<file path="config.mk">
export PLATFORM = ihp-sg13g2
export DESIGN_NAME = serial_paralelo_rx_param_flat
export DESIGN_NICKNAME = d
export VERILOG_FILES = /design/src/rtl/serial_paralelo_rx_param_if.sv /design/src/rtl/serial_paralelo_rx_param.sv /design/src/flat_wrapper.sv
export SDC_FILE = /design/constraint.sdc
export NUM_CORES = 1
export LEC_CHECK = 0
export BUFFER_PORTS_ARGS = -buffer_cell sg13g2_buf_2
export CAP_MARGIN = 20
export CORE_AREA = 18 18 88 91
export DETAILED_ROUTE_END_ITERATION = 8
export DIE_AREA = 0 0 106 109
export PLACE_DENSITY_LB_ADDON = 0.1
export SETUP_SLACK_MARGIN = 0.5
export SLEW_MARGIN = 10
export SYNTH_ARGS = -nofsm -noshare
export SYNTH_HDL_FRONTEND = slang
export SYNTH_SLANG_ARGS = --single-unit
export TNS_END_PERCENT = 1
</file>
<file path="constraint.sdc">
create_clock -name clk_32f -period 1.8 [get_ports clk_32f]
set_clock_uncertainty 0.2 [all_clocks]
set_input_delay 0.36 -clock clk_32f [delete_from_list [all_inputs] [get_ports clk_32f]]
set_output_delay 0.36 -clock clk_32f [all_outputs]
set_load 0.01 [all_outputs]
</file>
<file path="src/rtl/serial_paralelo_rx_param_if.sv">
// Serial receiver bus: serial input side and word output side.
// Master drives the serial stream, slave is the receiver.
interface serial_paralelo_rx_param_if #(
  parameter int WORD_W = 8
);
  logic              data_in;
  logic              resync;
  logic [WORD_W-1:0] data_out;
  logic              valid;
  logic              active;
  logic              idle_out;

  modport master (
    output data_in, resync,
    input  data_out, valid, active, idle_out
  );

  modport slave (
    input  data_in, resync,
    output data_out, valid, active, idle_out
  );
endinterface

</file>
<file path="src/rtl/serial_paralelo_rx_param.sv">
// Serial-to-parallel receiver with COM-based word alignment.
// Hunts for COM, confirms alignment, then forwards data words.
module serial_paralelo_rx_param #(
  parameter int              WORD_W    = 8,
  parameter logic [WORD_W-1:0] COM_SYM  = 8'hBC,
  parameter logic [WORD_W-1:0] IDLE_SYM = 8'h7C,
  parameter int              COM_COUNT = 4
) (
  input logic clk_32f,
  input logic default_values,
  serial_paralelo_rx_param_if.slave bus
);

  localparam int CW = $clog2(COM_COUNT + 1);
  localparam int BW = $clog2(WORD_W);

  localparam logic [1:0] SEARCH = 2'd0;
  localparam logic [1:0] ALIGN  = 2'd1;
  localparam logic [1:0] ACTIVE = 2'd2;

  logic [1:0]        state_q, state_d;
  logic [WORD_W-1:0] sr_q, sr_d;
  logic [BW-1:0]     bit_cnt_q, bit_cnt_d;
  logic [CW-1:0]     com_cnt_q, com_cnt_d;
  logic [WORD_W-1:0] data_q, data_d;
  logic              valid_q, valid_d;
  logic              active_q, active_d;
  logic              idle_q, idle_d;

  logic [WORD_W-1:0] word;
  logic              boundary;
  logic [BW-1:0]     bit_nxt;
  logic [CW-1:0]     com_inc;

  assign word     = {sr_q[WORD_W-2:0], bus.data_in};
  assign boundary = (bit_cnt_q == BW'(WORD_W - 1));
  assign bit_nxt  = boundary ? '0 : bit_cnt_q + BW'(1);
  assign com_inc  = com_cnt_q + CW'(1);

  // Next-state: alignment FSM, counters and output word handling
  always_comb begin
    state_d   = state_q;
    sr_d      = word;
    bit_cnt_d = bit_cnt_q;
    com_cnt_d = com_cnt_q;
    data_d    = data_q;
    valid_d   = 1'b0;
    idle_d    = idle_q;
    if (bus.resync) begin
      state_d   = SEARCH;
      bit_cnt_d = '0;
      com_cnt_d = '0;
      idle_d    = 1'b0;
    end else begin
      case (state_q)
        SEARCH: begin
          if (word == COM_SYM) begin
            bit_cnt_d = '0;
            com_cnt_d = CW'(1);
            state_d   = (COM_COUNT == 1) ? ACTIVE : ALIGN;
          end
        end
        ALIGN: begin
          bit_cnt_d = bit_nxt;
          if (boundary) begin
            if (word == COM_SYM) begin
              com_cnt_d = com_inc;
              if (com_inc == CW'(COM_COUNT)) state_d = ACTIVE;
            end else begin
              com_cnt_d = '0;
              state_d   = SEARCH;
            end
          end
        end
        ACTIVE: begin
          bit_cnt_d = bit_nxt;
          if (boundary) begin
            unique case (1'b1)
              (word == COM_SYM):  idle_d = 1'b0;
              (word == IDLE_SYM): idle_d = 1'b1;
              default: begin
                data_d  = word;
                valid_d = 1'b1;
                idle_d  = 1'b0;
              end
            endcase
          end
        end
        default: begin
          state_d   = SEARCH;
          bit_cnt_d = '0;
          com_cnt_d = '0;
        end
      endcase
    end
    active_d = (state_d == ACTIVE);
  end

  // State and output registers with synchronous reset
  always_ff @(posedge clk_32f) begin
    if (default_values) begin
      state_q   <= SEARCH;
      sr_q      <= '0;
      bit_cnt_q <= '0;
      com_cnt_q <= '0;
      data_q    <= '0;
      valid_q   <= 1'b0;
      active_q  <= 1'b0;
      idle_q    <= 1'b0;
    end else begin
      state_q   <= state_d;
      sr_q      <= sr_d;
      bit_cnt_q <= bit_cnt_d;
      com_cnt_q <= com_cnt_d;
      data_q    <= data_d;
      valid_q   <= valid_d;
      active_q  <= active_d;
      idle_q    <= idle_d;
    end
  end

  assign bus.data_out = data_q;
  assign bus.valid    = valid_q;
  assign bus.active   = active_q;
  assign bus.idle_out = idle_q;

endmodule

</file>
<file path="src/flat_wrapper.sv">
// flat-port wrapper written by rule: the top's interface ports become plain ports
module serial_paralelo_rx_param_flat 
#(
  parameter int              WORD_W    = 8,
  parameter logic [WORD_W-1:0] COM_SYM  = 8'hBC,
  parameter logic [WORD_W-1:0] IDLE_SYM = 8'h7C,
  parameter int              COM_COUNT = 4
)
  (clk_32f, default_values, bus_data_in, bus_resync, bus_data_out, bus_valid, bus_active, bus_idle_out);
  serial_paralelo_rx_param_if #(.WORD_W(WORD_W)) bus_i ();
  input logic clk_32f;
  input logic default_values;
  input wire logic [$bits(bus_i.data_in)-1:0] bus_data_in;
  input wire logic [$bits(bus_i.resync)-1:0] bus_resync;
  output wire logic [$bits(bus_i.data_out)-1:0] bus_data_out;
  output wire logic [$bits(bus_i.valid)-1:0] bus_valid;
  output wire logic [$bits(bus_i.active)-1:0] bus_active;
  output wire logic [$bits(bus_i.idle_out)-1:0] bus_idle_out;
  assign bus_i.data_in = bus_data_in;
  assign bus_i.resync = bus_resync;
  assign bus_data_out = bus_i.data_out;
  assign bus_valid = bus_i.valid;
  assign bus_active = bus_i.active;
  assign bus_idle_out = bus_i.idle_out;
  serial_paralelo_rx_param #(.WORD_W(WORD_W), .COM_SYM(COM_SYM), .IDLE_SYM(IDLE_SYM), .COM_COUNT(COM_COUNT)) u_core (.clk_32f(clk_32f), .default_values(default_values), .bus(bus_i));
endmodule
</file>
==> flow_metrics.env, run 1 <==
export IMPL_die_w_um=106
export IMPL_cp_required_ns=1.68
export IMPL_num_vias=921
export IMPL_clockBufferDepth=2
export IMPL_rsz0062_at_grt="true"
export IMPL_synth_top_cell_by_area="dfrbpq_1"
export IMPL_antennaDiodeCount=0
export IMPL_grt_max_degree=9
export IMPL_timing_fmax_mhz=803
export IMPL_routabilityCongestion=0.477
export IMPL_status="finished clean"
export IMPL_synthTopCellsByArea="dfrbpq_1 (55%), mux2_1 (6.5%), nor2b_1 (6.5%)"
export IMPL_leakage_nw=154
export IMPL_finalCritPeriodShare_pct=69.2
export IMPL_worst_ep_arrival_time_ns=1.13
export IMPL_syn_area_um2=2240
export IMPL_grt_pass1_wl_mm=5.65
export IMPL_fillers=303
export IMPL_drc=0
export IMPL_fin_nets=172
export IMPL_ys_seq_area_share_pct=54.8
export IMPL_first_pass_iters=4
export IMPL_die_area_um2=11600
export IMPL_avgViaCountPerCell=5.45
export IMPL_tap_cells=0
export IMPL_drt_iter0_drc=73
export IMPL_drv_fanout=0
export IMPL_wl_mm=3.36
export IMPL_worst_slew_pin_slew_ns=0.218
export IMPL_yosysUniqueCellTypes=28
export IMPL_p_total_w=0.00100
export IMPL_dpl_hpwl_mm=2.42
export IMPL_ys_warnings_count=1
export IMPL_start_util_pct=44.7
export IMPL_h_tree_depth=2
export IMPL_powerDensity_nw_per_um2=380
export IMPL_seqPwrFrac_pct=75.1
export IMPL_setup_viol=0
export IMPL_num_rows=19
export IMPL_clkPwrFrac_pct=23.0
export IMPL_io_pins=15
export IMPL_critical_path_max_fanout=6
export IMPL_ant_nets=0
export IMPL_overflow=0
export IMPL_port_buffer_count=14
export IMPL_power_frac_comb_pct=1.9
export IMPL_crit_path_start_kind="input pin"
export IMPL_fp_dieH_um=109
export IMPL_fp_coreArea_um2=5000
export IMPL_clk_latency_ns=0.20
export IMPL_mostFrequentLayoutCell="tiehi"
export IMPL_root_buffer="buf_4"
export IMPL_mostFrequentLayoutCells="tiehi (25), dfrbpq_1 (23), nor2b_1 (16)"
export IMPL_clk_pin_slew_worst_paths_ns=0.04
export IMPL_antenna_found_initial=0
export IMPL_cts_buffers=5
export IMPL_syn_area_per_cell_um2=18.8
export IMPL_cts_tree="done"
export IMPL_first_global_vias=931
export IMPL_peakVddDrop_mv=3.75
export IMPL_synth_top_cell_area_share_pct=54.8
export IMPL_drv_cap=0
export IMPL_switching_share_pct=13.7
export IMPL_power_switching_w=0.000137
export IMPL_period_needed_ns=1.25
export IMPL_drive_gt1_share_pct=16.6
export IMPL_ys_ff_latch=25
export IMPL_endpoint_kind="flip-flop"
export IMPL_area_growth_pct=18.1
export IMPL_slew_violations=0
export IMPL_hold_viol_final=0
export IMPL_crit_type="input pin to flip-flop"
export IMPL_synth_flop_cell="dfrbpq_1"
export IMPL_syn_inst=119
export IMPL_slew_headroom_pct=91.3
export IMPL_tns_ns=0
export IMPL_intPower_w=0.000865
export IMPL_wl_per_cell_um=19.9
export IMPL_clock_sinks=25
export IMPL_hold_class="flip-flop to flip-flop"
export IMPL_grt_util_all_layers_pct=4.55
[layout make-up]
cell class	count	area [um2]	area share, %
multi-input cells	84	916	34.7
inverters	3	16.3	0.619
repair buffers	24	209	7.90
clock buffers	5	72.6	2.75
flip-flops and latches	25	1230	46.5
clock inverters	3	16.3	0.619
tie cells	25	181	6.87
[layer usage]
metal | share of wire (%) | vias up | routed length [um] | global-route usage, %
Metal1 | - | 500 | - | -
Metal2 | 53 | 395 | 1780 | 11.2
Metal3 | 44 | 24 | 1470 | 7.40
Metal4 | 2.8 | 2 | 94 | 0
Metal5 | 0.15 | - | 5 | 0
[path summary, 6_finish.rpt]
check	from	endpoint	slack, ns	cells past startpoint
max	bus_data_in	u_core.bus.data_out[1]	0.55	6
min	u_core.sr_q[0]	u_core.sr_q[1]	0.09	1
min reg2reg	u_core.sr_q[0]	u_core.sr_q[1]	0.09	1
max reg2reg	u_core.bit_cnt_q[2]	u_core.bus.data_out[1]	0.56	5
[through the flow]
stage	util, %	cells	instance area [um2]	setup slack, ns	hold slack, ns
4_1_cts	52.2	168	2610	0.492	0.0917
5_1_grt	52.8	169	2640	0.497	0.106
2_1_floorplan	-	143	2410	0.465	0.0637
3_3_place_gp	49.9	157	2500	0.301	0.0757
6_report	52.8	169	2640	0.554	0.0879
3_5_place_dp	49.9	157	2500	0.251	0.0780
[sequential cells by signal (all words and copies together), names as in the netlist]
signal / cells
u_core.bit_cnt_q: 3
u_core.bus.active: 1
u_core.bus.data_out: 8
u_core.bus.idle_out: 1
u_core.bus.valid: 1
u_core.com_cnt_q: 3
u_core.sr_q: 7
u_core.state_q: 1
[power groups by stage]
stage | sequential [W] | combinational [W] | clock (W)
floorplan | 0.000763 | 0.0000142 | 0
global placement | 0.000763 | 0.0000189 | 0
detailed placement | 0.000763 | 0.0000190 | 0
CTS | 0.000752 | 0.0000191 | 0.000240
global route | 0.000752 | 0.0000228 | 0.000261
finish | 0.000753 | 0.0000194 | 0.000231
[synth_stat cells, types with 2 or more instances]
master / n
buf_1: 3
inv_1: 3
xor2_1: 2
nand4_1: 5
nor3_1: 3
nand3b_1: 6
nor2_1: 7
nor2b_1: 16
a21oi_1: 6
nand2b_1: 6
mux2_1: 8
nand3_1: 3
a221oi_1: 2
a21o_1: 2
nand2_1: 8
buf_8: 2
dfrbpq_1: 25
o21ai_1: 2
[cells by family after synthesis]
group	synth area share (%)
compound gates	6.17
xor+xnor	1.95
buf+inv	4.46
flops	54.8
mux	6.49
other cells	0.325
simple gates	25.8
[what timing repair did]
item	CTS	global route
pin swaps	1	2
hold endpoints to repair	0	0
setup buffers	3	1
hold buffers	0	0
gates resized for setup	1	6
gates cloned	0	0
setup endpoints to repair	7	10
[worst max-delay path, cell delays in order]
cell	delay, ns
buf_2	0.06
nand2b_1	0.12
nor3_2	0.10
a21o_1	0.19
buf_4	0.15
mux2_1	0.16
(Power assumes the default switching activity.)
==> run 2, diff against run 1 <==
- clock period: 1.8 -> 1.2 ns (I/O delays scaled with it)
==> flow_metrics.env, run 2 (synthesized netlist as in run 1, its figures left out) <==
export IMPL_status="finished clean"
export IMPL_period_needed_ns=1.20
export IMPL_r2r_slack_ns=0.0008
export IMPL_grt_util_all_layers_pct=4.59
export IMPL_antennaDiodeCount=0
export IMPL_leakage_nw=147
export IMPL_start_util_pct=44.7
export IMPL_pre_cts_slack_ns=-0.0918
export IMPL_hold_viol_final=0
export IMPL_h_tree_depth=2
export IMPL_cts_tree="done"
export IMPL_num_rows=19
export IMPL_peakVddDrop_mv=6.62
export IMPL_postCtsSetupBuffers=0
export IMPL_area_growth_pct=25.0
export IMPL_wl_metal4_um=67
export IMPL_worst_ep_arrival_time_ns=1.07
export IMPL_cp_required_ns=1.07
export IMPL_cts_buffers=5
export IMPL_fp_coreArea_um2=5000
export IMPL_rr_endpoint="u_core.bus.data_out[0]"
export IMPL_fin_nets=183
export IMPL_clockBufferDepth=2
export IMPL_die_area_um2=11600
export IMPL_setup_ws_ns=0.000771
export IMPL_seqPwrFrac_pct=75.0
export IMPL_powerDensity_nw_per_um2=540
export IMPL_largest_reg_flops=8
export IMPL_die_w_um=106
export IMPL_setup_viol=0
export IMPL_mostFrequentLayoutCells="tiehi (25), dfrbpq_1 (21), nor2b_1 (16), buf_1 (16), buf_2 (15)"
export IMPL_instances_no_fill=180
export IMPL_final_core_utilization_pct=55.9
export IMPL_hold_ws_ns=0.0165
export IMPL_slowest_stage="dfrbpq_1"
export IMPL_clock_sinks=25
export IMPL_fin_area_um2=2790
export IMPL_first_pass_iters=4
export IMPL_dpl_hpwl_mm=2.79
export IMPL_power_switching_w=0.000207
export IMPL_wirelength_metal2_mm=2.02
export IMPL_first_global_vias=977
export IMPL_tap_cells=0
export IMPL_worstHoldStart="bus_data_in"
export IMPL_hold_path_end="u_core.sr_q[0]"
export IMPL_hold_depth=2
export IMPL_r2r_cells=5
export IMPL_timing_fmax_mhz=834
export IMPL_crit_type="flip-flop to flip-flop"
export IMPL_cpPeakStageDelay_ns=0.20
export IMPL_drive_gt1_share_pct=20.0
export IMPL_avgViaCountPerCell=5.13
export IMPL_rsz0062_at_grt="true"
export IMPL_clk_latency_ns=0.19
export IMPL_num_vias=924
export IMPL_placed_cells=172
export IMPL_placed_cell_area_um2=2630
export IMPL_ant_nets=0
export IMPL_mostFrequentLayoutCell="tiehi"
export IMPL_root_buffer="buf_4"
export IMPL_slew_headroom_pct=92.0
export IMPL_antenna_found_initial=0
export IMPL_drt_iter0_drc=41
export IMPL_critical_path_max_fanout=5
export IMPL_endpoint_kind="flip-flop"
export IMPL_drc=0
export IMPL_routabilityCongestion=0.476
export IMPL_switching_share_pct=13.7
export IMPL_grt_pass1_wl_mm=5.80
export IMPL_route_metal3_wl_mm=1.41
export IMPL_crit_path_start_kind="flip-flop"
export IMPL_wl_mm=3.50
export IMPL_drv_cap=0
export IMPL_fp_dieH_um=109
export IMPL_worst_slew_pin_slew_ns=0.201
export IMPL_hold_buffers=0
export IMPL_slew_violations=0
export IMPL_clkPwrFrac_pct=22.9
export IMPL_grt_max_degree=9
export IMPL_finalCritPeriodShare_pct=99.9
export IMPL_intPower_w=0.00130
export IMPL_wl_per_cell_um=19.4
export IMPL_overflow=0
export IMPL_drv_fanout=0
export IMPL_port_buffer_count=14
export IMPL_io_pins=15
export IMPL_power_frac_comb_pct=2.2
export IMPL_critical_path_cell_chain="nand3_1 -> or3_1 -> a21o_2 -> buf_8 -> mux2_1"
export IMPL_hold_class="input pin to flip-flop"
export IMPL_r2r_start="u_core.bit_cnt_q[2]"
export IMPL_clk_pin_slew_worst_paths_ns=0.05
-- run 2: cell types whose count changed in the layout (fill, tap and decap cells not counted), sizes merged --
| cell | delta |
|---|---|
| buf | +11 |
-- run 2: layout make-up --
type                            instances  area [um2]
Multi-Input combinational cell         84         929
Tie cell                               25         181
Clock inverter                          3        16.3
Clock buffer                            5        72.6
Inverter                                3        16.3
Fill cell                             290        2200
Timing Repair Buffer                   35         347
Sequential cell                        25        1230
-- run 2: through the flow --
step / TNS (ns) / total power (W)
after floorplan: -0.123 / 0.00117
after global placement: -0.697 / 0.00118
after detailed placement: -0.990 / 0.00118
after CTS: -0.000461 / 0.00152
after global routing: -0.493 / 0.00156
final: 0 / 0.00151
-- run 2: routing by layer --
| metal | global-route usage, % | part of all wire, % | vias up |
|---|---|---|---|
| Metal1 | - | - | 521 |
| Metal2 | 11.9 | 58 | 385 |
| Metal3 | 6.95 | 40 | 18 |
| Metal4 | 0 | 1.9 | 0 |
| Metal5 | 0 | 0 | - |
-- run 2: timing repair --
| item | 4_1_cts | 5_1_grt |
|---|---|---|
| resized for setup | 6 | 7 |
| pin swaps | 7 | 6 |
| endpoints found under the setup margin | 29 | 29 |
-- run 2: power groups by stage --
stage | clock network (W) | registers, W | logic (W)
2_1_floorplan | 0 | 0.00114 | 0.0000214
3_3_place_gp | 0 | 0.00114 | 0.0000301
3_5_place_dp | 0 | 0.00114 | 0.0000306
4_1_cts | 0.000360 | 0.00113 | 0.0000308
5_1_grt | 0.000399 | 0.00113 | 0.0000374
6_report | 0.000345 | 0.00113 | 0.0000325
-- run 2: worst max-delay path by stage --
stage,endpoint,from,slack (ns),cells after the start
final,u_core.bus.data_out[0],u_core.bit_cnt_q[2],0.0008,5
after global routing,u_core.com_cnt_q[0],u_core.bit_cnt_q[2],-0.05,6
after CTS,u_core.bus.data_out[2],u_core.bit_cnt_q[1],-0.0005,5
after detailed placement,u_core.state_q[0],bus_data_in,-0.09,6
after global placement,u_core.bus.data_out[1],bus_data_in,-0.08,6
after floorplan,u_core.bus.data_out[0],bus_data_in,-0.02,5
-- run 2: critical path: cells and delay by family, from the launching register on --
| family | cells | cell delay (ns) |
|---|---|---|
| AND/OR/NAND/NOR | 2 | 0.30 |
| flip-flops | 1 | 0.20 |
| AO/OA/AOI/OAI | 1 | 0.16 |
| multiplexers | 1 | 0.13 |
| buffers and inverters | 1 | 0.09 |
